This design was run with modified .lib files in place of the original ASAP7 PDK's. Gate delays, capacitances and power were changed (see the excerpt below), so these are not the results of the original ASAP7. The PDK's .lef, .gds and wire RC files are unchanged.

### config.mk
export PLATFORM = asap7
export DESIGN_NAME = load_store_unit_flat
export DESIGN_NICKNAME = d
export VERILOG_FILES = /design/src/rtl/load_store_unit_if.sv /design/src/rtl/load_store_unit.sv /design/src/flat_wrapper.sv
export SDC_FILE = /design/constraint.sdc
export NUM_CORES = 1
export LEC_CHECK = 0
export BUFFER_PORTS_ARGS = -buffer_cell BUFx2_ASAP7_75t_R
export CORE_MARGIN = 0.75
export CORE_UTILIZATION = 30
export CORNER = TC
export DETAILED_ROUTE_END_ITERATION = 6
export SLEW_MARGIN = 20
export SYNTH_ARGS = -nofsm -noshare
export SYNTH_HDL_FRONTEND = slang
export SYNTH_SLANG_ARGS = --single-unit
export TC_NLDM_LIB_FILES = /design/modified/asap7sc7p5t_AO_RVT_TT_nldm_211120.lib /design/modified/asap7sc7p5t_INVBUF_RVT_TT_nldm_220122.lib /design/modified/asap7sc7p5t_OA_RVT_TT_nldm_211120.lib /design/modified/asap7sc7p5t_SIMPLE_RVT_TT_nldm_211120.lib /design/modified/asap7sc7p5t_SEQ_RVT_TT_nldm_220123.lib
### constraint.sdc
# times in ps, capacitances in fF
create_clock -name clk -period 735 [get_ports clk]
set_clock_uncertainty 10 [all_clocks]
set_input_delay 110.25 -clock clk [delete_from_list [all_inputs] [get_ports clk]]
set_output_delay 110.25 -clock clk [all_outputs]
set_load 1 [all_outputs]
### src/rtl/load_store_unit_if.sv
// Bundle of execute-stage, memory-port and writeback/fault signals around the load/store unit.
// The unit itself uses the slave view; whatever surrounds it uses the master view.
interface load_store_unit_if;
    logic        ex_valid;
    logic        ex_ready;
    logic        ex_is_store;
    logic [2:0]  ex_funct3;
    logic [31:0] ex_addr;
    logic [31:0] ex_wdata;
    logic [4:0]  ex_rd;

    logic        mem_req;
    logic [31:0] mem_addr;
    logic [3:0]  mem_we;
    logic [31:0] mem_din;
    logic [31:0] mem_dout;
    logic        mem_done;

    logic        wb_valid;
    logic [4:0]  wb_rd;
    logic [31:0] wb_data;
    logic        fault;
    logic [2:0]  fault_cause;
    logic [31:0] fault_addr;

    modport slave (
        input  ex_valid, ex_is_store, ex_funct3, ex_addr, ex_wdata, ex_rd,
        input  mem_dout, mem_done,
        output ex_ready,
        output mem_req, mem_addr, mem_we, mem_din,
        output wb_valid, wb_rd, wb_data, fault, fault_cause, fault_addr
    );

    modport master (
        output ex_valid, ex_is_store, ex_funct3, ex_addr, ex_wdata, ex_rd,
        output mem_dout, mem_done,
        input  ex_ready,
        input  mem_req, mem_addr, mem_we, mem_din,
        input  wb_valid, wb_rd, wb_data, fault, fault_cause, fault_addr
    );
endinterface

### src/rtl/load_store_unit.sv
// Port-B load/store front end: one RISC-V load or store per transaction, with
// lane shifting, load extension, fault classification and a request timeout.
//
// state | meaning
// IDLE  | ex_ready high, waiting for an op
// REQ   | mem_req held with stable address/enables/data until mem_done or timeout
// RESP  | one-cycle wb_valid pulse with extended load data or store acknowledge
// FAULT | one-cycle fault pulse, no memory request was issued
module load_store_unit #(
    parameter logic [31:0] ROM_UPPER_ADDR = 32'h7fff_ffff,
    parameter int          TIMEOUT_CYCLES = 255
) (
    input logic         clk,
    input logic         rst,
    load_store_unit_if.slave bus
);
    typedef enum logic [1:0] {IDLE, REQ, RESP, FAULT} state_t;

    localparam logic [7:0] LAST_COUNT = 8'(TIMEOUT_CYCLES - 1);

    state_t      state;
    logic [31:0] addrQ;
    logic [2:0]  funct3Q;
    logic        isStoreQ;
    logic [4:0]  rdQ;
    logic [7:0]  reqCount;

    logic        illegalOp;
    logic        misaligned;
    logic [2:0]  acceptCause;
    logic [3:0]  storeMask;
    logic [31:0] storeData;
    logic [7:0]  loadByte;
    logic [15:0] loadHalf;
    logic [31:0] loadData;

    // Classification and lane shaping of the op being offered; only ever registered.
    always_comb begin
        if (bus.ex_is_store)
            illegalOp = (bus.ex_funct3 == 3'b011) || bus.ex_funct3[2];
        else
            illegalOp = (bus.ex_funct3 == 3'b011) || (bus.ex_funct3 == 3'b110) ||
                        (bus.ex_funct3 == 3'b111);

        case (bus.ex_funct3[1:0])
            2'b01:   misaligned = bus.ex_addr[0];
            2'b10:   misaligned = (bus.ex_addr[1:0] != 2'b00);
            default: misaligned = 1'b0;
        endcase

        acceptCause = 3'b000;
        if (illegalOp)
            acceptCause = 3'b100;
        else if (misaligned)
            acceptCause = bus.ex_is_store ? 3'b010 : 3'b001;
        else if (bus.ex_is_store && (bus.ex_addr <= ROM_UPPER_ADDR))
            acceptCause = 3'b011;

        case (bus.ex_funct3[1:0])
            2'b00: begin
                storeMask = 4'b0001 << bus.ex_addr[1:0];
                storeData = {4{bus.ex_wdata[7:0]}};
            end
            2'b01: begin
                storeMask = 4'b0011 << bus.ex_addr[1:0];
                storeData = {2{bus.ex_wdata[15:0]}};
            end
            default: begin
                storeMask = 4'b1111;
                storeData = bus.ex_wdata;
            end
        endcase
    end

    always_comb begin
        case (addrQ[1:0])
            2'b00:   loadByte = bus.mem_dout[7:0];
            2'b01:   loadByte = bus.mem_dout[15:8];
            2'b10:   loadByte = bus.mem_dout[23:16];
            default: loadByte = bus.mem_dout[31:24];
        endcase
        loadHalf = addrQ[1] ? bus.mem_dout[31:16] : bus.mem_dout[15:0];

        case (funct3Q)
            3'b000:  loadData = {{24{loadByte[7]}}, loadByte};
            3'b001:  loadData = {{16{loadHalf[15]}}, loadHalf};
            3'b100:  loadData = {24'h000000, loadByte};
            3'b101:  loadData = {16'h0000, loadHalf};
            default: loadData = bus.mem_dout;
        endcase
    end

    always_ff @(posedge clk) begin
        if (rst) begin
            state           <= IDLE;
            addrQ           <= '0;
            funct3Q         <= '0;
            isStoreQ        <= 1'b0;
            rdQ             <= '0;
            reqCount        <= '0;
            bus.ex_ready    <= 1'b1;
            bus.mem_req     <= 1'b0;
            bus.mem_addr    <= '0;
            bus.mem_we      <= '0;
            bus.mem_din     <= '0;
            bus.wb_valid    <= 1'b0;
            bus.wb_rd       <= '0;
            bus.wb_data     <= '0;
            bus.fault       <= 1'b0;
            bus.fault_cause <= '0;
            bus.fault_addr  <= '0;
        end else begin
            case (state)
                IDLE: begin
                    if (bus.ex_valid) begin
                        addrQ        <= bus.ex_addr;
                        funct3Q      <= bus.ex_funct3;
                        isStoreQ     <= bus.ex_is_store;
                        rdQ          <= bus.ex_rd;
                        reqCount     <= '0;
                        bus.ex_ready <= 1'b0;
                        if (acceptCause != 3'b000) begin
                            state           <= FAULT;
                            bus.fault       <= 1'b1;
                            bus.fault_cause <= acceptCause;
                            bus.fault_addr  <= bus.ex_addr;
                        end else begin
                            state        <= REQ;
                            bus.mem_req  <= 1'b1;
                            bus.mem_addr <= {bus.ex_addr[31:2], 2'b00};
                            bus.mem_we   <= bus.ex_is_store ? storeMask : 4'b0000;
                            bus.mem_din  <= bus.ex_is_store ? storeData : 32'h0;
                        end
                    end
                end
                REQ: begin
                    if (bus.mem_done) begin
                        state        <= RESP;
                        bus.mem_req  <= 1'b0;
                        bus.mem_we   <= 4'b0000;
                        bus.wb_valid <= 1'b1;
                        bus.wb_rd    <= isStoreQ ? 5'd0 : rdQ;
                        bus.wb_data  <= isStoreQ ? 32'h0 : loadData;
                    end else if (reqCount == LAST_COUNT) begin
                        state           <= FAULT;
                        bus.mem_req     <= 1'b0;
                        bus.mem_we      <= 4'b0000;
                        bus.fault       <= 1'b1;
                        bus.fault_cause <= 3'b101;
                        bus.fault_addr  <= addrQ;
                    end else begin
                        reqCount <= reqCount + 8'd1;
                    end
                end
                RESP: begin
                    state        <= IDLE;
                    bus.wb_valid <= 1'b0;
                    bus.ex_ready <= 1'b1;
                end
                default: begin
                    state        <= IDLE;
                    bus.fault    <= 1'b0;
                    bus.ex_ready <= 1'b1;
                end
            endcase
        end
    end
endmodule

### src/flat_wrapper.sv
// flat-port wrapper written by rule: the top's interface ports become plain ports
module load_store_unit_flat 
#(
    parameter logic [31:0] ROM_UPPER_ADDR = 32'h7fff_ffff,
    parameter int          TIMEOUT_CYCLES = 255
)
  (clk, rst, bus_ex_valid, bus_ex_is_store, bus_ex_funct3, bus_ex_addr, bus_ex_wdata, bus_ex_rd, bus_mem_dout, bus_mem_done, bus_ex_ready, bus_mem_req, bus_mem_addr, bus_mem_we, bus_mem_din, bus_wb_valid, bus_wb_rd, bus_wb_data, bus_fault, bus_fault_cause, bus_fault_addr);
  load_store_unit_if bus_i ();
  input logic clk;
  input logic rst;
  input wire logic [$bits(bus_i.ex_valid)-1:0] bus_ex_valid;
  input wire logic [$bits(bus_i.ex_is_store)-1:0] bus_ex_is_store;
  input wire logic [$bits(bus_i.ex_funct3)-1:0] bus_ex_funct3;
  input wire logic [$bits(bus_i.ex_addr)-1:0] bus_ex_addr;
  input wire logic [$bits(bus_i.ex_wdata)-1:0] bus_ex_wdata;
  input wire logic [$bits(bus_i.ex_rd)-1:0] bus_ex_rd;
  input wire logic [$bits(bus_i.mem_dout)-1:0] bus_mem_dout;
  input wire logic [$bits(bus_i.mem_done)-1:0] bus_mem_done;
  output wire logic [$bits(bus_i.ex_ready)-1:0] bus_ex_ready;
  output wire logic [$bits(bus_i.mem_req)-1:0] bus_mem_req;
  output wire logic [$bits(bus_i.mem_addr)-1:0] bus_mem_addr;
  output wire logic [$bits(bus_i.mem_we)-1:0] bus_mem_we;
  output wire logic [$bits(bus_i.mem_din)-1:0] bus_mem_din;
  output wire logic [$bits(bus_i.wb_valid)-1:0] bus_wb_valid;
  output wire logic [$bits(bus_i.wb_rd)-1:0] bus_wb_rd;
  output wire logic [$bits(bus_i.wb_data)-1:0] bus_wb_data;
  output wire logic [$bits(bus_i.fault)-1:0] bus_fault;
  output wire logic [$bits(bus_i.fault_cause)-1:0] bus_fault_cause;
  output wire logic [$bits(bus_i.fault_addr)-1:0] bus_fault_addr;
  assign bus_i.ex_valid = bus_ex_valid;
  assign bus_i.ex_is_store = bus_ex_is_store;
  assign bus_i.ex_funct3 = bus_ex_funct3;
  assign bus_i.ex_addr = bus_ex_addr;
  assign bus_i.ex_wdata = bus_ex_wdata;
  assign bus_i.ex_rd = bus_ex_rd;
  assign bus_i.mem_dout = bus_mem_dout;
  assign bus_i.mem_done = bus_mem_done;
  assign bus_ex_ready = bus_i.ex_ready;
  assign bus_mem_req = bus_i.mem_req;
  assign bus_mem_addr = bus_i.mem_addr;
  assign bus_mem_we = bus_i.mem_we;
  assign bus_mem_din = bus_i.mem_din;
  assign bus_wb_valid = bus_i.wb_valid;
  assign bus_wb_rd = bus_i.wb_rd;
  assign bus_wb_data = bus_i.wb_data;
  assign bus_fault = bus_i.fault;
  assign bus_fault_cause = bus_i.fault_cause;
  assign bus_fault_addr = bus_i.fault_addr;
  load_store_unit #(.ROM_UPPER_ADDR(ROM_UPPER_ADDR), .TIMEOUT_CYCLES(TIMEOUT_CYCLES)) u_core (.clk(clk), .rst(rst), .bus(bus_i));
endmodule
### asap7_excerpts/config.mk
# Excerpt of asap7/config.mk
# The design's config.mk overrides what is set with ?=.
export DONT_USE_CELLS          = *x1p*_ASAP7* *xp*_ASAP7*
export DONT_USE_CELLS          += SDF* ICG*
export IO_PLACER_H             ?= M4
export IO_PLACER_V             ?= M5
export MIN_ROUTING_LAYER       ?= M2
export MIN_CLK_ROUTING_LAYER   ?= M4
export MAX_ROUTING_LAYER       ?= M7
### asap7_excerpts/tech.lef
# Excerpt of asap7/lef/asap7_tech_1x_201209.lef
LAYER M2
  TYPE ROUTING ;
  DIRECTION HORIZONTAL ;
  WIDTH 0.018 ;
  PITCH 0.045 0.036 ;
END M2
LAYER M3
  TYPE ROUTING ;
  DIRECTION VERTICAL ;
  PITCH 0.036 ;
  WIDTH 0.018 ;
END M3
LAYER M4
  TYPE ROUTING ;
  DIRECTION HORIZONTAL ;
  PITCH 0.048 ;
  WIDTH 0.024 ;
END M4
LAYER M5
  TYPE ROUTING ;
  DIRECTION VERTICAL ;
  PITCH 0.048 ;
  WIDTH 0.024 ;
END M5
LAYER M6
  TYPE ROUTING ;
  DIRECTION HORIZONTAL ;
  PITCH 0.064 ;
  WIDTH 0.032 ;
END M6
LAYER M7
  TYPE ROUTING ;
  DIRECTION VERTICAL ;
  PITCH 0.064 ;
  WIDTH 0.032 ;
  TYPE ROUTING ;
  DIRECTION VERTICAL ;
END M7
# Excerpt of asap7/lef/asap7sc7p5t_28_R_1x_220121a.lef
SITE asap7sc7p5t
  CLASS CORE ;
  SIZE 0.054 BY 0.270 ;
END asap7sc7p5t
### asap7_excerpts/setRC.tcl
# Excerpt of asap7/setRC.tcl
# Resistance in kohm and capacitance in fF, per um of wire. Final timing uses extracted values instead.
set_layer_rc -layer M2 -resistance 4.62311E-02 -capacitance 1.84542E-01
set_layer_rc -layer M3 -resistance 3.63251E-02 -capacitance 1.53955E-01
set_layer_rc -layer M4 -resistance 2.03083E-02 -capacitance 1.89434E-01
set_layer_rc -layer M5 -resistance 1.93005E-02 -capacitance 1.71593E-01
set_layer_rc -layer M6 -resistance 1.18619E-02 -capacitance 1.76146E-01
set_layer_rc -layer M7 -resistance 1.25311E-02 -capacitance 1.47030E-01
set_wire_rc -signal -resistance 3.23151E-02 -capacitance 1.73323E-01
set_wire_rc -clock -resistance 5.13971E-02 -capacitance 1.44549E-01
### asap7_excerpts/modified/cells.lib
/* modified .lib (not the original values) */
/* An excerpt, not the whole library; the values are the modified ones that the flow read. Cells:
   for some kinds of gate, the type with the most instances after synthesis of run 1. Some cells of
   the worst setup path after synthesis of run 1 are included. Delay tables are given for some arcs
   of that path, cut to the rows and columns near its slews and loads. Of an arc's conditions, only
   those that set its delay on the path are kept. The other tables are samples, cut to their first
   index points. Units and nominal conditions, the same in each file, are given once. Other cells,
   attributes and tables are omitted. */
/* /design/modified/asap7sc7p5t_AO_RVT_TT_nldm_211120.lib (modified) */
library (asap7sc7p5t_AO_RVT_TT_nldm_211120) {
  delay_model : table_lookup;
  capacitive_load_unit (1,ff);
  leakage_power_unit : "1pW";
  time_unit : "1ps";
  voltage_unit : "1V";
  input_threshold_pct_fall : 50;
  input_threshold_pct_rise : 50;
  nom_voltage : 0.7;
  output_threshold_pct_fall : 50;
  output_threshold_pct_rise : 50;
  slew_lower_threshold_pct_fall : 10;
  slew_lower_threshold_pct_rise : 10;
  slew_upper_threshold_pct_fall : 90;
  slew_upper_threshold_pct_rise : 90;
  lu_table_template (delay_template_7x7_x1) {
    variable_1 : input_net_transition;
    variable_2 : total_output_net_capacitance;
  }
  cell (AO21x1_ASAP7_75t_R) {
    area : 0.08748;
    leakage_power () {
      value : 242.666;
    }
    pin (Y) {
      direction : output;
      function : "(A1 * A2) + (B)";
      max_capacitance : 46.08;
      timing () {
        related_pin : "B";
        timing_sense : positive_unate;
        timing_type : combinational;
        when : "(!A1 * A2)";
        cell_fall (delay_template_7x7_x1) {
          index_1 ("5, 10");
          index_2 ("0.72, 1.44");
          values ( \
            "19.3533, 22.1909", \
            "20.5143, 23.3522" \
          );
        }
      }
    }
    pin (A1) {
      direction : input;
      capacitance : 0.511543;
    }
    pin (A2) {
      direction : input;
      capacitance : 0.524418;
    }
    pin (B) {
      direction : input;
      capacitance : 0.525078;
    }
  }
}
/* /design/modified/asap7sc7p5t_INVBUF_RVT_TT_nldm_220122.lib (modified) */
library (asap7sc7p5t_INVBUF_RVT_TT_nldm_211120) {
  lu_table_template (delay_template_7x7_x1) {
    variable_1 : input_net_transition;
    variable_2 : total_output_net_capacitance;
  }
  power_lut_template (power_template_7x7_x1) {
    variable_1 : input_transition_time;
    variable_2 : total_output_net_capacitance;
  }
  cell (BUFx2_ASAP7_75t_R) {
    area : 0.0729;
    leakage_power () {
      value : 253.752;
    }
    pin (Y) {
      direction : output;
      function : "A";
      max_capacitance : 92.16;
      timing () {
        related_pin : "A";
        timing_sense : positive_unate;
        timing_type : combinational;
        cell_fall (delay_template_7x7_x1) {
          index_1 ("10, 20, 40, 80");
          index_2 ("5.76, 11.52, 23.04");
          values ( \
            "34.1857, 45.8002, 68.4436", \
            "38.4186, 50.1554, 72.7877", \
            "46.4468, 58.1081, 80.6396", \
            "57.721, 69.5081, 92.235" \
          );
        }
      }
    }
    pin (A) {
      direction : input;
      capacitance : 0.65182;
    }
  }
  cell (BUFx6f_ASAP7_75t_R) {
    area : 0.1458;
    pin (Y) {
      direction : output;
      function : "A";
      max_capacitance : 184.32;
      timing () {
        related_pin : "A";
        timing_sense : positive_unate;
        timing_type : combinational;
        cell_fall (delay_template_7x7_x1) {
          index_1 ("5, 10");
          index_2 ("5.76, 11.52");
          values ( \
            "21.7252, 26.2369", \
            "23.9234, 28.4443" \
          );
        }
      }
    }
    pin (A) {
      direction : input;
      capacitance : 1.4675;
    }
  }
  cell (INVx1_ASAP7_75t_R) {
    area : 0.04374;
    leakage_power () {
      value : 53.7167;
    }
    pin (Y) {
      direction : output;
      function : "!A";
      max_capacitance : 46.08;
      timing () {
        related_pin : "A";
        timing_sense : negative_unate;
        timing_type : combinational;
        cell_rise (delay_template_7x7_x1) {
          index_1 ("5, 10, 20");
          index_2 ("0.72, 1.44, 2.88");
          values ( \
            "5.45665, 7.77459, 12.3046", \
            "6.87249, 9.17656, 13.6772", \
            "9.15863, 12.0622, 16.72" \
          );
        }
      }
      internal_power () {
        related_pin : "A";
        rise_power (power_template_7x7_x1) {
          index_1 ("5, 10, 20");
          index_2 ("0.72, 1.44, 2.88");
          values ( \
            "0.149538, 0.153451, 0.156094", \
            "0.142972, 0.146663, 0.147793", \
            "0.140669, 0.143002, 0.147641" \
          );
        }
      }
    }
    pin (A) {
      direction : input;
      capacitance : 0.762511;
    }
  }
}
/* /design/modified/asap7sc7p5t_OA_RVT_TT_nldm_211120.lib (modified) */
library (asap7sc7p5t_OA_RVT_TT_nldm_211120) {
  lu_table_template (delay_template_7x7_x1) {
    variable_1 : input_net_transition;
    variable_2 : total_output_net_capacitance;
  }
  power_lut_template (power_template_7x7_x1) {
    variable_1 : input_transition_time;
    variable_2 : total_output_net_capacitance;
  }
  cell (OA211x2_ASAP7_75t_R) {
    area : 0.11664;
    leakage_power () {
      value : 266.189;
    }
    pin (Y) {
      direction : output;
      function : "(A1 * B * C) + (A2 * B * C)";
      max_capacitance : 92.16;
      internal_power () {
        related_pin : "C";
        when : "(!A1 * A2 * B)";
        rise_power (power_template_7x7_x1) {
          index_1 ("5, 10");
          index_2 ("1.44, 2.88, 5.76");
          values ( \
            "0.229888, 0.237439, 0.247087", \
            "0.22748, 0.235202, 0.245512" \
          );
        }
      }
    }
    pin (A1) {
      direction : input;
      capacitance : 0.527139;
    }
    pin (A2) {
      direction : input;
      capacitance : 0.558261;
    }
    pin (B) {
      direction : input;
      capacitance : 0.425317;
    }
    pin (C) {
      direction : input;
      capacitance : 0.43681;
    }
  }
  cell (OA21x2_ASAP7_75t_R) {
    area : 0.10206;
    pin (Y) {
      direction : output;
      function : "(A1 * B) + (A2 * B)";
      max_capacitance : 92.16;
      timing () {
        related_pin : "A1";
        timing_sense : positive_unate;
        timing_type : combinational;
        cell_fall (delay_template_7x7_x1) {
          index_1 ("10, 20");
          index_2 ("1.44, 2.88");
          values ( \
            "19.8423, 22.5889", \
            "21.8359, 24.5793" \
          );
        }
      }
    }
    pin (A1) {
      direction : input;
      capacitance : 0.599059;
    }
    pin (A2) {
      direction : input;
      capacitance : 0.631682;
    }
    pin (B) {
      direction : input;
      capacitance : 0.618466;
    }
  }
}
/* /design/modified/asap7sc7p5t_SIMPLE_RVT_TT_nldm_211120.lib (modified) */
library (asap7sc7p5t_SIMPLE_RVT_TT_nldm_211120) {
  lu_table_template (delay_template_7x7_x1) {
    variable_1 : input_net_transition;
    variable_2 : total_output_net_capacitance;
  }
  cell (AND2x2_ASAP7_75t_R) {
    area : 0.08748;
    leakage_power () {
      value : 320.542;
    }
    pin (Y) {
      direction : output;
      function : "(A * B)";
      max_capacitance : 92.16;
      timing () {
        related_pin : "A";
        timing_sense : positive_unate;
        timing_type : combinational;
        cell_rise (delay_template_7x7_x1) {
          index_1 ("5, 10, 20");
          index_2 ("1.44, 2.88");
          values ( \
            "25.1156, 29.7469", \
            "26.6812, 31.2986", \
            "29.665, 34.2744" \
          );
        }
      }
    }
    pin (A) {
      direction : input;
      capacitance : 0.473659;
    }
    pin (B) {
      direction : input;
      capacitance : 0.515796;
    }
  }
  cell (NAND2x1_ASAP7_75t_R) {
    area : 0.08748;
    leakage_power () {
      value : 156.013;
    }
    pin (Y) {
      direction : output;
      function : "(!A) + (!B)";
      max_capacitance : 46.08;
      timing () {
        related_pin : "A";
        timing_sense : negative_unate;
        timing_type : combinational;
        cell_rise (delay_template_7x7_x1) {
          index_1 ("5, 10");
          index_2 ("0.72, 1.44");
          values ( \
            "7.57528, 9.73915", \
            "8.82752, 11.0624" \
          );
        }
      }
    }
    pin (A) {
      direction : input;
      capacitance : 0.901067;
    }
    pin (B) {
      direction : input;
      capacitance : 0.901201;
    }
  }
  cell (NOR2x1_ASAP7_75t_R) {
    area : 0.08748;
    leakage_power () {
      value : 169.87;
    }
    pin (Y) {
      direction : output;
      function : "(!A * !B)";
      max_capacitance : 46.08;
      timing () {
        related_pin : "A";
        timing_sense : negative_unate;
        timing_type : combinational;
        cell_rise (delay_template_7x7_x1) {
          index_1 ("5, 10");
          index_2 ("0.72, 1.44");
          values ( \
            "11.3953, 14.84", \
            "13.2414, 16.7134" \
          );
        }
      }
    }
    pin (A) {
      direction : input;
      capacitance : 0.921251;
    }
    pin (B) {
      direction : input;
      capacitance : 0.935806;
    }
  }
  cell (OR2x2_ASAP7_75t_R) {
    area : 0.08748;
    leakage_power () {
      value : 253.814;
    }
    pin (Y) {
      direction : output;
      function : "(A) + (B)";
      max_capacitance : 92.16;
    }
    pin (A) {
      direction : input;
      capacitance : 0.491515;
    }
    pin (B) {
      direction : input;
      capacitance : 0.505141;
    }
  }
  cell (OR3x1_ASAP7_75t_R) {
    area : 0.08748;
    pin (Y) {
      direction : output;
      function : "(A) + (B) + (C)";
      max_capacitance : 46.08;
      timing () {
        related_pin : "C";
        timing_sense : positive_unate;
        timing_type : combinational;
        cell_fall (delay_template_7x7_x1) {
          index_1 ("10, 20, 40");
          index_2 ("2.88, 5.76");
          values ( \
            "27.8071, 35.1961", \
            "29.2895, 36.7026", \
            "31.9998, 39.3921" \
          );
        }
      }
    }
    pin (A) {
      direction : input;
      capacitance : 0.573764;
    }
    pin (B) {
      direction : input;
      capacitance : 0.53647;
    }
    pin (C) {
      direction : input;
      capacitance : 0.536748;
    }
  }
  cell (TIELOx1_ASAP7_75t_R) {
    area : 0.04374;
    leakage_power () {
      value : 3.50985;
    }
    pin (L) {
      direction : output;
      function : "0";
    }
  }
  cell (XNOR2x2_ASAP7_75t_R) {
    area : 0.16038;
    leakage_power () {
      value : 501.458;
    }
    pin (Y) {
      direction : output;
      function : "(A * B) + (!A * !B)";
      max_capacitance : 92.16;
      timing () {
        related_pin : "A";
        timing_sense : positive_unate;
        timing_type : combinational;
        when : "B";
        cell_rise (delay_template_7x7_x1) {
          index_1 ("5, 10, 20");
          index_2 ("1.44, 2.88");
          values ( \
            "23.9082, 27.943", \
            "25.1688, 29.2031", \
            "27.6232, 31.6442" \
          );
        }
      }
    }
    pin (A) {
      direction : input;
      capacitance : 0.894843;
    }
    pin (B) {
      direction : input;
      capacitance : 0.86512;
    }
  }
}
/* /design/modified/asap7sc7p5t_SEQ_RVT_TT_nldm_220123.lib (modified) */
library (asap7sc7p5t_SEQ_RVT_TT_nldm_220123) {
  lu_table_template (delay_template_7x7) {
    variable_1 : input_net_transition;
    variable_2 : total_output_net_capacitance;
  }
  power_lut_template (passive_power_template_7x1) {
    variable_1 : input_transition_time;
  }
  cell (DFFHQNx1_ASAP7_75t_R) {
    area : 0.2916;
    leakage_power () {
      value : 445.69;
    }
    pin (QN) {
      direction : output;
      function : "IQN";
      max_capacitance : 46.08;
      timing () {
        related_pin : "CLK";
        timing_sense : non_unate;
        timing_type : rising_edge;
        cell_rise (delay_template_7x7) {
          index_1 ("5, 10");
          index_2 ("0.72, 1.44");
          values ( \
            "49.6987, 54.864", \
            "51.528, 56.6991" \
          );
        }
      }
    }
    pin (CLK) {
      direction : input;
      capacitance : 0.498473;
      internal_power () {
        when : "(!D * !QN)";
        fall_power (passive_power_template_7x1) {
          index_1 ("5, 10, 20");
          values ( \
            "0.659913, 0.655966, 0.649182" \
          );
        }
      }
    }
    pin (D) {
      direction : input;
      capacitance : 0.586763;
    }
    ff (IQN,IQNN) {
      clocked_on : "CLK";
      next_state : "!D";
    }
  }
}
Results with the modified .lib:
# ---- Yosys cells after proc, flatten, opt, wreduce, memory -nomap -nowiden
# Cells that the tools add are included.
dict set report word_totals {
  wordCells 120
  out_inout_bits 144
  inputBits 109
  reg_bits 193
}
dict set report classes {
  n_bitwise 3
  reduce_logical 22
  order_cmp 1
  n_addsub 1
  eq_ne 21
  muxes 53
  shifts 2
}
# op n
set ops {}
lappend ops {{$mux W32} 6}
lappend ops {{$pmux W32 S2} 2}
lappend ops {{$pmux W32 S4} 1}
lappend ops {{$le A32 B31 Y1 const B} 1}
lappend ops {{$mux W8} 3}
lappend ops {{$pmux W8 S3} 1}
lappend ops {{$mux W4} 5}
lappend ops {{$mux W3} 6}
lappend ops {{$mux W16} 1}
lappend ops {{$pmux W4 S2} 2}
lappend ops {{$pmux W8 S2} 1}
lappend ops {{$eq A3 B3 Y1 const B} 4}
lappend ops {{$mux W2} 6}
lappend ops {{$mux W1} 11}
lappend ops {{$ne A2 B2 Y1 const B} 5}
lappend ops {{$reduce_and A2 Y1} 5}
lappend ops {{$reduce_and A5 Y1} 2}
lappend ops {{$add A8 B1 Y8 const B} 1}
lappend ops {{$eq A8 B8 Y1 const B} 1}
lappend ops {{$pmux W1 S2} 4}
lappend ops {{$reduce_and A4 Y1} 2}
lappend ops {{$eq A2 B1 Y1 const B} 3}
lappend ops {{$eq A2 B2 Y1 const B} 3}
lappend ops {{$logic_not A2 Y1} 3}
lappend ops {{other kinds (17)} 24}

# ---- Depth between registers and ports, before layout
# Gate-level depths: netlist of run 1.
dict set report depth {
  depth_word 9
  depth_mapped 10
  ltp_nobuf 6
}

# ---- Worst setup path before layout of run 1
# Ideal clock, no wire load.
dict set report synth_timing {
  path_type {input -> register}
  startpoint {input bus_ex_is_store}
  endpoint {register u_core.bus.mem_din[30] (netlist name)}
  cell_stages 8
  setup_time_ps 22.9
  n_path_buf 2
  arrival_time_ps 328.8
  slack_ps 373.3
  t_required_ps 702.1
  cell_sequence {BUFx6f OA21x2 AO21x1 OR3x2 OR3x1 BUFx2 OR4x1 AOI21x1}
}
dict set report synth_via {
  elab_chain_cells 7
  elab_cells_between_ends 10
  cone_classes {6 x mux; 1 x bitwise; 3 x reduce/logical}
}
# item line_no
set synth_lines {}
lappend synth_lines {{start, declared} flat_wrapper.sv:12} ;# input wire logic [$bits(bus_i.ex_is_store)-1:0] bus_ex_is_store;
lappend synth_lines {{$logic_and A1 B1 Y1} load_store_unit.sv:56} ;# else if (bus.ex_is_store && (bus.ex_addr <= ROM_UPPER_ADDR))
lappend synth_lines {{$mux W2} load_store_unit.sv:56}
lappend synth_lines {{$mux W3} load_store_unit.sv:54} ;# else if (misaligned)
lappend synth_lines {{$mux W3} load_store_unit.sv:52} ;# if (illegalOp)
lappend synth_lines {{$reduce_bool A3 Y1} load_store_unit.sv:122} ;# if (acceptCause != 3'b000) begin
lappend synth_lines {{$not A1 Y1 (no line)} --}
lappend synth_lines {{$reduce_and A3 Y1 (no line)} --}
# Several ways; a longest one is shown, not always the timed one.
# A chain may end at the register's enable or synchronous reset.

# ---- Final worst setup path of run 1
dict set report layout_timing {
  startpoint {register u_core.state[1]}
  endpoint {register u_core.bus.fault_addr[11] (netlist name)}
}
dict set report layout_via {
  elab_chain_cells 3
  elab_cells_between_ends 9
  cone_classes {5 x eq/ne; 1 x mux; 3 x reduce/logical}
}
# item line_no
set layout_lines {}
lappend layout_lines {{start, declared} load_store_unit.sv:21} ;# state_t state;
lappend layout_lines {{start signal, assigned} load_store_unit.sv:95} ;# state <= IDLE;
lappend layout_lines {{start signal, assigned} load_store_unit.sv:123} ;# state <= FAULT;
lappend layout_lines {{start signal, assigned} load_store_unit.sv:128} ;# state <= REQ;
lappend layout_lines {{$eq A2 B1 Y1 / $logic_not A2 Y1 (equally long branches)} load_store_unit.sv:113} ;# case (state)
lappend layout_lines {{$ne A2 B1 Y1 (no line), or another cell as far along} --}
lappend layout_lines {{$reduce_and A5 Y1 (no line)} --}
# Several ways; a longest one is shown, not always the timed one.

# ---- The excerpt's cells in the synthesized netlist of run 1
# lib_cell n total_area_um2
set synth_cells_by_type {}
lappend synth_cells_by_type {DFFHQNx1 193 56.279}
lappend synth_cells_by_type {INVx1 189 8.267}
lappend synth_cells_by_type {OA211x2 112 13.064}
lappend synth_cells_by_type {BUFx2 99 7.217}
lappend synth_cells_by_type {OA21x2 91 9.287}
lappend synth_cells_by_type {AO21x1 81 7.086}
lappend synth_cells_by_type {NAND2x1 74 6.474}
lappend synth_cells_by_type {NOR2x1 60 5.249}
lappend synth_cells_by_type {OR2x2 34 2.974}
lappend synth_cells_by_type {AND2x2 32 2.799}
lappend synth_cells_by_type {OR3x1 23 2.012}
lappend synth_cells_by_type {BUFx6f 7 1.021}
lappend synth_cells_by_type {XNOR2x2 1 0.160}
lappend synth_cells_by_type {TIELOx1 1 0.044}
lappend synth_cells_by_type {{other types (21)} 176 22.934}
lappend synth_cells_by_type {{all cells} 1173 144.867}

# ---- Slew, load and delay along the worst setup path after synthesis of run 1
# Ideal clock, no wire load.
dict set report synth_path_start {
  path_type {input -> register}
  port_arrival_ps 110.2
}
# lib_cell arc edges input_transition_ps load_cap_fF arc_delay_ps
set synth_arcs {}
lappend synth_arcs {BUFx6f {A to Y} {fall to fall} 0.0 5.95 19.7}
lappend synth_arcs {OA21x2 {A1 to Y} {fall to fall} 13.8 1.57 20.8}
lappend synth_arcs {AO21x1 {B to Y} {fall to fall} 9.3 1.09 21.8}
lappend synth_arcs {OR3x2 {C to Y} {fall to fall} 11.4 5.50 33.6}
lappend synth_arcs {OR3x1 {C to Y} {fall to fall} 20.4 4.56 33.7}
lappend synth_arcs {BUFx2 {A to Y} {fall to fall} 26.7 8.77 47.2}
lappend synth_arcs {OR4x1 {B to Y} {fall to fall} 40.4 1.02 31.6}
lappend synth_arcs {AOI21x1 {A1 to Y} {fall to rise} 11.9 0.59 10.1}
dict set report synth_capture {
  arrival_time_ps 328.7
  t_required_ps 702.1
  slack_ps 373.3
}

Results with the modified .lib:
==> run metrics, run 1 <==
clk buf depth 2; sequential-to-total area share from yosys stat between 30% and 40%; Top delay family on crit path simple AND/OR/NAND/NOR gates; dpl hpwl ~2.6 mm; CP Launch Point u_core.state[1]; VDD IR max between 3 and 4 mV; final worst-path cycle share between 60% and 70%; Worst EP arrival about 570 ps; DRT iter0 DRCs between 200 and 300; critical path type flop to flop; DRC 0; fillers 2289; Worst Tran Pin Value 228.1 ps; crit-path max cell delay between 100 and 150 ps; FF-to-FF End u_core.bus.fault_addr[11]; required time of the critical path roughly 800 ps; Final ANT Viol Nets 0; Die Y 23.47 um; WP depth 4; r2r startpoint u_core.state[1]; HP Class input pin to flop; r2r worst-path depth 4; synth warn 1; Synth cell types 35; dominant cell type by area after synthesis DFFHQNx1; RSZ-0062 raised after global routing no; crit-path cells AND3x1 -> OA21x2 -> NOR2x2 -> AOI211x1; Slew Limit Fails 0; Cell Area, Placed 160.5 sq um; multi-input gate area in the final layout 71.78 sq um; vias per cell around 7.2; crit-path max FO 37; fin nets around 1500; CTS tree built; minimum clock period between 400 and 500 ps; leading post-synthesis cells by cell area DFFHQNx1, OA211x2, OA21x2; H-tree depth 4; Pre-antenna DRT Iters 4; starting density of the core a little under a third; critical path's slowest cell NOR2x2; Setup crit start kind flop; r2r setup slk 242 ps; post-synthesis adder-cell area fraction 0%; CTS clk-pin slew, worst paths 20 ps; area fraction in compound gates after synthesis between 30% and 40%; RePlAce Congestion ~0.53; # hold bufs at CTS 0; post-synthesis simple-gate area fraction approximately 17%; largest net degree at the start of global routing 80; syn_area_per_cell approximately 0.12 sq um; WL/cell around 2.4 um; clock latency on the worst-skew pair around 110 ps; Leak Pwr around 280 nW; CP Capture Type flop; Routed Wire Length about 3.7 mm; grt ovf 0; CP bufs+invs 0; vias in the first global route between 10000 and 15000; clock sinks ~190; Final Non-Filler Cells about 1500; total negative slack 0 ps; fraction of layout cells with a size suffix above 1 a little over two fifths; postcts setup bufs 0; fmax ~2000 MHz; io pins roughly 250; Syn Inst Count roughly 1200; n_diodes 0; Root Buffer BUFx8; Hold Fails Final Rpt 0; share of the synthesized area in the top cell type between 30% and 40%; Mapped Area between 100 and 150 sq um; post-synthesis xor/xnor area fraction less than 1%; max-slew headroom at the worst pin approximately 29%; Placed Instances ~1500; Port Buffers 250; die width roughly 23 um; Final Power approximately 0.0011 W; final setup violation count 0; FF+latch count, synth about 190; row count 81; Finished Cell Area between 150 and 200 sq um; CP endpoint u_core.bus.fault_addr[11]; Hold WS 14.83 ps; die area ~550 sq um; Tot GR Track Use under 10%; core region area 479.5 sq um; Area growth syn-to-layout 17.10%; first-pass GRT wire length approximately 5.6 mm; via count roughly 11000; largest family of logic cells by synthesized area compound AO/OA/AOI/OAI gates; TritonCTS buffer count 17; status completed; sequential cell area 56.29 sq um; maxcap violations 0; Resized cells post-CTS 0; PD cells approximately 6400 nW/um^2
==> how the worst min path moves through the flow <==
stage / startpoint / end / depth (start not counted) / slack (ps)
finish: bus_mem_dout[14] / u_core.bus.wb_data[14] / 3 / 15
global route: bus_mem_dout[14] / u_core.bus.wb_data[14] / 3 / 8
CTS: bus_mem_dout[14] / u_core.bus.wb_data[14] / 3 / 3
detailed placement: u_core.bus.wb_data[11] / u_core.bus.wb_data[11] / 1 / 44
global placement: u_core.bus.wb_data[15] / u_core.bus.wb_data[15] / 1 / 43
floorplan: u_core.bus.wb_data[11] / u_core.bus.wb_data[11] / 1 / 42
==> tightest hold or removal path, cell delays in order <==
cell     delay [ps]
BUFx2            21
OAI21x1          11
OAI22x1           7
==> cell usage after synthesis, drive strengths merged <==
cell type and n:
AOI221 1, TIELO 1, AOI211 39, AOI21 16
NOR3 2, OAI22 3, AO22 11, OA21 91
XOR2 1, BUF 109, OA22 3, AO221 5
AND3 29, INV 189, OR3 24, OR4 10
AND5 1, OAI21 30, AO32 19, AND2 32
XNOR2 1, AO21 81, NOR2 61, OA211 112
DFFHQN 193, NAND2 74, NAND3 1, OR2 34
==> through the flow <==
stage          worst slack (ps)  util (%)
5_1_grt                   219.6     35.38
2_1_floorplan             373.3         -
3_3_place_gp              189.3     33.39
4_1_cts                   246.7     35.22
3_5_place_dp              180.7     33.46
6_report                  242.3     35.38
==> power breakdown <==
| part | switching (W) | leakage [nW] | total, W | internal (W) |
|---|---|---|---|---|
| clock | 0.000160 | 18.8 | 0.000458 | 0.000297 |
| combinational | 0.0000913 | 176 | 0.000212 | 0.000120 |
| sequential | 0.0000168 | 83.5 | 0.000412 | 0.000395 |
==> cell usage in the layout (no fill, tap or decap), drive strengths merged <==
cell type	n
AND5	1
OA21	91
NOR3	2
AO221	5
XOR2	1
AO32	19
AOI21	16
TIELO	2
NAND3	1
OR3	24
AOI221	1
AO21	81
OR2	34
BUF	283
OAI22	3
AND2	32
OR4	10
AND3	29
OAI21	30
INV	195
NAND2	74
OA22	3
AOI211	39
NOR2	61
AO22	11
OA211	112
CKINVDC	6
DFFHQN	193
XNOR2	1
==> layout make-up <==
type | instances | area share [%]
inverter | 189 | 4.882
tie | 2 | 0.05157
timing repair buffer | 263 | 11.84
clock buffer | 20 | 3.412
sequential | 193 | 33.18
multi-input combinational | 681 | 42.31
clock inverter | 12 | 1.538
tap | 162 | 2.785
==> cells by family after synthesis <==
kind of cell,after synthesis
other cells,1
buf+inv,298
compound gates,411
flops,193
simple gates,268
xor+xnor,2
==> registers in the layout, summed over array words and instances (netlist names), 5 cells and up <==
register,cells
u_core.addrQ,32
u_core.bus.fault_addr,32
u_core.bus.mem_addr,30
u_core.bus.mem_din,32
u_core.bus.wb_data,32
u_core.bus.wb_rd,5
u_core.rdQ,5
u_core.reqCount,8
==> layer usage <==
layer / up-vias / GRT usage (%) / part of all wire [%] / wire length [um]
M7: - / 0 / 0 / 0
M6: 0 / 0 / 0 / 0
M5: 0 / 2.729 / 4.1 / 152
M4: 153 / 3.696 / 9.0 / 332
M3: 652 / 14.52 / 44 / 1620
M2: 5872 / 18.83 / 43 / 1572
M1: 4284 / - / - / -
No activity file was read; power rests on OpenSTA's default activity.
==> inputs of run 2 (changes only) <==
==> constraint.sdc (replaced) <==
# times in ps, capacitances in fF
create_clock -name clk -period 470 [get_ports clk]
set_clock_uncertainty 10 [all_clocks]
set_input_delay 70.5 -clock clk [delete_from_list [all_inputs] [get_ports clk]]
set_output_delay 70.5 -clock clk [all_outputs]
set_load 1 [all_outputs]
Results with the modified .lib:
==> run metrics, run 2 (synthesized netlist as in run 1, its figures left out) <==
status completed (unchanged); max-slew headroom at the worst pin 33.21% (was 28.72%); critical path's slowest cell DFFHQNx1 (was NOR2x2); r2r setup slk 77 ps (was 242 ps); via count 11390 (was 10960); required time of the critical path 560 ps (was 812 ps); Area growth syn-to-layout 23.01% (was 17.10%); Hold WS 4.702 ps (was 14.83 ps); maxcap violations 0 (unchanged); io pins 253 (unchanged); final worst-path cycle share 83.68% (was 67.04%); Worst Tran Pin Value 213.7 ps (was 228.1 ps); Leak Pwr 296.1 nW (was 278.3 nW); r2r worst-path depth 6 (was 4); clock sinks 193 (unchanged); first-pass GRT wire length 5.862 mm (was 5.553 mm); Hold Fails Final Rpt 0 (unchanged); clock latency on the worst-skew pair 110 ps (was 111 ps); crit-path max cell delay 114 ps (was 125 ps); HP Class input pin to flop (unchanged); Worst EP arrival 484 ps (was 570 ps); FF-to-FF End u_core.bus.wb_data[18] (was u_core.bus.fault_addr[11]); final core occ 37.16% (was 35.38%); core region area 479.5 sq um (unchanged); Combinational Power Share 21.0% (was 19.6%); Setup crit start kind flop (unchanged); commonest non-fill, non-tap cell in the layout BUFx2 (unchanged); DRT iter0 DRCs 248 (was 276); vias per cell 6.901 (was 7.202); n_diodes 0 (unchanged); RePlAce Congestion 0.5386 (was 0.5311); dpl hpwl 2.656 mm (was 2.591 mm); Most common cell on crit path AO21x1; Routed Wire Length 3.805 mm (was 3.678 mm); Pre-antenna DRT Iters 4 (unchanged); Net Sw Frac 24.40% (was 24.83%); final setup violation count 0 (unchanged); r2r startpoint u_core.addrQ[1] (was u_core.state[1]); RSZ-0062 raised after global routing no (unchanged); die width 23.47 um (unchanged); total negative slack 0 ps (unchanged); Root Buffer BUFx8 (unchanged); TritonCTS buffer count 17 (unchanged); starting density of the core 30.21% (unchanged); Placed Instances 1496 (was 1486); VDD IR max 5.423 mV (was 3.643 mV); crit-path cells INVx1 -> NAND2x1 -> AO21x1 -> AO21x1 -> OAI21x1 -> AO32x1 (was AND3x1 -> OA21x2 -> NOR2x2 -> AOI211x1); fraction of layout cells with a size suffix above 1 47.48% (was 42.50%); CTS clk-pin slew, worst paths 19 ps (was 20 ps); Final Non-Filler Cells 1651 (was 1522); die area 551.0 sq um (unchanged); Port Buffers 250 (unchanged); fin nets 1585 (was 1456); CP Capture Type flop (unchanged); Clock Power Share 41.5% (was 42.3%); crit-path max FO 18 (was 37); WP depth 6 (was 4); largest net degree at the start of global routing 86 (was 80); grt ovf 0 (unchanged); vias in the first global route 10970 (was 10060); WL/cell 2.305 um (was 2.417 um); clk buf depth 2 (unchanged); most frequent cells in the layout BUFx2, DFFHQNx1, INVx1 (unchanged); Slew Limit Fails 0 (unchanged); CP endpoint u_core.bus.wb_data[18] (was u_core.bus.fault_addr[11]); DRC 0 (unchanged); CTS tree built (unchanged); postcts setup bufs 0 (unchanged); register share of total power 37.5% (was 38.1%); minimum clock period 393.3 ps (was 492.7 ps); sw power 0.0004186 W (was 0.0002685 W); PD cells 9628 nW/um^2 (was 6375 nW/um^2); fmax 2543 MHz (was 2030 MHz); Tot GR Track Use 8.431% (was 8.051%); row count 81 (unchanged); Top delay family on crit path compound AO/OA/AOI/OAI gates (was simple AND/OR/NAND/NOR gates); CP Launch Point u_core.addrQ[1] (was u_core.state[1]); internal power 0.001297 W (was 0.0008127 W); critical path type flop to flop (unchanged); H-tree depth 4 (unchanged); CP bufs+invs 1 (was 0); fillers 2265 (was 2289); Final ANT Viol Nets 0 (unchanged); Die Y 23.47 um (unchanged)
[run 2: changes by cell type in the layout (fill, tap and decap cells not counted), moves of 2 or more]
cell | before | now
CKINVDCx5p33 | 5 | 1
BUFx6f | 2 | 5
BUFx3 | 8 | 14
BUFx2 | 250 | 372
BUFx8 | 1 | 3
INVx4 | 0 | 3
[run 2: what timing repair did]
action                    in CTS  in global routing
gates resized for setup        0                  0
hold buffers                 118                  5
hold endpoints to repair     113                  5
[run 2: worst min-delay path by stage]
stage | endpoint | cells after the start | slack, ps | from
after floorplan | u_core.bus.wb_data[11] | 1 | 42 | u_core.bus.wb_data[11]
after global placement | u_core.bus.wb_data[11] | 1 | 44 | u_core.bus.wb_data[11]
after detailed placement | u_core.bus.wb_data[11] | 1 | 44 | u_core.bus.wb_data[11]
after CTS | u_core.addrQ[7] | 3 | 0.001 | bus_ex_addr[7]
after global routing | u_core.bus.wb_data[6] | 5 | 0.3 | bus_mem_dout[6]
final | u_core.bus.wb_data[7] | 5 | 5 | bus_mem_dout[7]
[run 2: worst register-to-register path: stages (launching register included)]
cell      delay (ps)
DFFHQNx1         114
INVx1             54
NAND2x1           20
AO21x1            21
AO21x1           103
OAI21x1           28
AO32x1            34
[run 2: cell type report]
class	instances	area, sq um	share of cell area [%]
clock buffer	20	5.861	3.289
tie	2	0.08748	0.04909
clock inverter	12	1.662	0.9327
sequential	193	56.29	31.59
inverter	189	8.281	4.647
tap	162	4.724	2.651
multi-input combinational	681	71.78	40.28
timing repair buffer	392	29.51	16.56
[run 2: per-stage QoR]
step | total power [W] | instance area [sq um] | worst slack, ps
6_report | 0.001716 | 178.2 | 76.69
5_1_grt | 0.001760 | 178.2 | 64.74
4_1_cts | 0.001724 | 177.8 | 81.37
3_5_place_dp | 0.001000 | 161.7 | 91.84
3_3_place_gp | 0.0009992 | 161.7 | 96.76
2_1_floorplan | 0.0009179 | 144.9 | 137.4
[run 2: power groups by stage]
stage               clock network (W)  logic (W)  registers, W
floorplan                           0   0.000260      0.000658
global placement                    0   0.000335      0.000665
detailed placement                  0   0.000335      0.000665
CTS                          0.000719   0.000362      0.000643
global route                 0.000737   0.000378      0.000644
finish                       0.000711   0.000361      0.000643
[run 2: per-layer routing]
| metal | up-vias | global-route usage, % | wire (um) |
|---|---|---|---|
| M1 | 4542 | - | - |
| M2 | 6119 | 18.85 | 1568 |
| M3 | 569 | 15.73 | 1722 |
| M4 | 164 | 4.004 | 342 |
| M5 | 0 | 3.005 | 172 |
| M6 | 0 | 0 | 0 |
| M7 | - | 0 | 0 |
==> inputs of run 3 (changes only) <==
--- a/config.mk
+++ b/config.mk
@@ -5,6 +5,7 @@
 export SDC_FILE = /design/constraint.sdc
 export NUM_CORES = 1
 export LEC_CHECK = 0
+export ABC_AREA = 1
 export BUFFER_PORTS_ARGS = -buffer_cell BUFx2_ASAP7_75t_R
 export CORE_MARGIN = 0.75
 export CORE_UTILIZATION = 30
==> constraint.sdc (replaced) <==
# times in ps, capacitances in fF
create_clock -name clk -period 340 [get_ports clk]
set_clock_uncertainty 10 [all_clocks]
set_input_delay 51 -clock clk [delete_from_list [all_inputs] [get_ports clk]]
set_output_delay 51 -clock clk [all_outputs]
set_load 1 [all_outputs]
Results with the modified .lib:
==> run metrics, run 3 <==
crit-path cells NAND2x1 -> OR3x1 -> INVx3 -> BUFx6f -> OAI21x1 -> INVx1 -> OAI21x1 -> BUFx2 -> AOI21x1 -> BUFx2 (was INVx1 -> NAND2x1 -> AO21x1 -> AO21x1 -> OAI21x1 -> AO32x1); fmax 3054 MHz (was 2543 MHz); crit-path max cell delay 79 ps (was 114 ps); ys async rst share 0% (unchanged); Slew Limit Fails 0 (unchanged); largest family of logic cells by synthesized area simple AND/OR/NAND/NOR gates (was compound AO/OA/AOI/OAI gates); CTS tree built (unchanged); total negative slack 0 ps (unchanged); Setup crit start kind flop (unchanged); Cell Area, Placed 187.5 sq um (was 161.7 sq um); final setup violation count 0 (unchanged); Worst EP arrival 410 ps (was 484 ps); status completed (unchanged); maxcap violations 0 (unchanged); RePlAce Congestion 0.5585 (was 0.5386); synth warn 1 (unchanged); RSZ-0062 raised after global routing no (unchanged); dpl hpwl 3.054 mm (was 2.656 mm); Root Buffer BUFx8 (unchanged); max-slew headroom at the worst pin 43.71% (was 33.21%); post-synthesis adder-cell area fraction 0% (unchanged); PD cells 11780 nW/um^2 (was 9628 nW/um^2); row count 87 (was 81); post-synthesis xor/xnor area fraction 0.1993% (was 0.2214%); most frequent cells in the layout BUFx2, NAND2x1, INVx1 (was BUFx2, DFFHQNx1, INVx1); starting density of the core 30.29% (was 30.21%); dominant cell type by area after synthesis DFFHQNx1 (unchanged); fraction of layout cells with a size suffix above 1 33.94% (was 47.48%); post-synthesis simple-gate area fraction 28.74% (was 16.82%); Finished Cell Area 213.1 sq um (was 178.2 sq um); DRT iter0 DRCs 215 (was 248); top post-synthesis cells by count NAND2x1, INVx1, DFFHQNx1 (was DFFHQNx1, INVx1, OA211x2); die area 634.2 sq um (was 551.0 sq um); clk buf depth 2 (unchanged); area fraction in compound gates after synthesis 25.21% (was 32.51%); Die Y 25.18 um (was 23.47 um); final worst-path cycle share 96.31% (was 83.68%); CP bufs+invs 5 (was 1); H-tree depth 4 (unchanged); HP Class input pin to flop (unchanged); grt ovf 0 (unchanged); die width 25.18 um (was 23.47 um); vias per cell 6.484 (was 6.901); n_diodes 0 (unchanged); required time of the critical path 423 ps (was 560 ps); clock sinks 193 (unchanged); fin nets 2033 (was 1585); TritonCTS buffer count 17 (unchanged); Mapped Area 168.3 sq um (was 144.9 sq um); vias in the first global route 12970 (was 10970); FF+latch count, synth 193 (unchanged); Final Power 0.002509 W (was 0.001716 W); share of the synthesized area in the top cell type 33.44% (was 38.85%); syn_area_per_cell 0.1155 sq um (was 0.1235 sq um); Synth cell types 32 (was 35); Leak Pwr 345.8 nW (was 296.1 nW); Hold Fails Final Rpt 0 (unchanged); Port Buffers 250 (unchanged); VDD IR max 4.308 mV (was 5.423 mV); critical path type flop to flop (unchanged); Routed Wire Length 4.418 mm (was 3.805 mm); Syn Inst Count 1457 (was 1173); Worst Tran Pin Value 180.1 ps (was 213.7 ps); DRC 0 (unchanged); CTS clk-pin slew, worst paths 19 ps (about the same); leading cell type by number of instances after synthesis NAND2x1 (was DFFHQNx1); via count 13680 (was 11390); largest net degree at the start of global routing 59 (was 86); core region area 555.6 sq um (was 479.5 sq um); critical path's slowest cell DFFHQNx1 (unchanged); Final ANT Viol Nets 0 (unchanged); minimum clock period 327.5 ps (was 393.3 ps); ys flop type DFFHQNx1 (unchanged); first-pass GRT wire length 6.818 mm (was 5.862 mm); commonest non-fill, non-tap cell in the layout BUFx2 (unchanged); Tot GR Track Use 8.519% (was 8.431%); crit-path max FO 12 (was 18); Top delay family on crit path buffers and inverters (was compound AO/OA/AOI/OAI gates); sequential-to-total area share from yosys stat 33.44% (was 38.85%); clock latency on the worst-skew pair 110 ps (about the same); leading post-synthesis cells by cell area DFFHQNx1, NAND2x1, AOI21x1 (was DFFHQNx1, OA211x2, OA21x2); io pins 253 (unchanged); WL/cell 2.094 um (was 2.305 um); Area growth syn-to-layout 26.61% (was 23.01%); CP Capture Type flop (unchanged); Pre-antenna DRT Iters 4 (unchanged)
-- run 3: changes by cell type after synthesis, sizes merged, moves of 16 or more --
cell and change:
OR3 +25, AOI21 +138, AOI211 -39, OAI21 +64
OA211 -99, OA21 -46, NOR2 -40, BUF -16
OR2 -30, NAND2 +274, INV +91, AO32 -19
NAND3 +48, AND2 -28
-- run 3: final timing paths --
| check | cells after the start | startpoint | endpoint | slack (ps) |
|---|---|---|---|---|
| worst max register to register | 10 | u_core.state[1] | u_core.bus.wb_data[14] | 13 |
| worst min register to register | 1 | u_core.bus.fault | u_core.bus.fault | 46 |
| worst min-delay path | 8 | bus_mem_dout[5] | u_core.bus.wb_data[5] | 9 |
| worst max-delay path | 10 | u_core.state[1] | u_core.bus.wb_data[14] | 13 |
-- run 3: area by class of cell --
cell class	count	area, sq um
Clock inverter	6	0.4811
Multi-Input combinational cell	890	91.13
Clock buffer	25	6.488
Timing Repair Buffer	540	41.06
Tie cell	2	0.08748
Sequential cell	193	56.29
Fill cell	2650	342.5
Inverter	280	12.45
Tap cell	174	5.074
-- run 3: timing repair --
item | 4_1_cts | 5_1_grt
endpoints found under the hold margin | 180 | 3
hold buffers | 251 | 2
resized for setup | 0 | 2
setup buffers | 0 | 1
setup endpoints to repair | 0 | 6
-- run 3: logic make-up (layout without fill, tap and decap cells) --
group | count (synthesis) | count (layout)
other | 1 | 2
AND/OR/NAND/NOR | 504 | 504
AO/OA/AOI/OAI | 384 | 384
flip-flops | 193 | 193
buffers and inverters | 373 | 851
XOR/XNOR | 2 | 2
-- run 3: metal layers --
metal	GRT usage (%)	wire, um	vias up
M7	0	0	-
M6	0	0	0
M5	2.423	140	0
M4	2.637	367	183
M3	17.12	2164	731
M2	19.26	1745	7297
M1	-	-	5470
-- run 3: per-stage QoR --
stage / instances / utilization, % / hold slack, ps / setup WS (ps)
2_1_floorplan: 1458 / - / 43.46 / 58.51
3_3_place_gp: 1825 / 33.75 / 45.75 / 25.65
3_5_place_dp: 1825 / 33.75 / 45.96 / 24.58
4_1_cts: 2107 / 38.30 / 0.2051 / 6.805
5_1_grt: 2110 / 38.35 / 3.896 / 2.127
6_report: 2110 / 38.35 / 8.804 / 12.53
-- run 3: where the power goes --
group / internal, W / total [W] / switching [W]
logic: 0.000325 / 0.000649 / 0.000324
clock network: 0.000685 / 0.000995 / 0.000310
registers: 0.000843 / 0.000865 / 0.0000217
-- run 3: worst min-delay path, delay by kind of cell --
| kind | cells | cell delay [ps] |
|---|---|---|
| AOI/OAI and AO/OA | 2 | 15 |
| and+or+nand+nor | 4 | 35 |
| buffers and inverters | 2 | 41 |
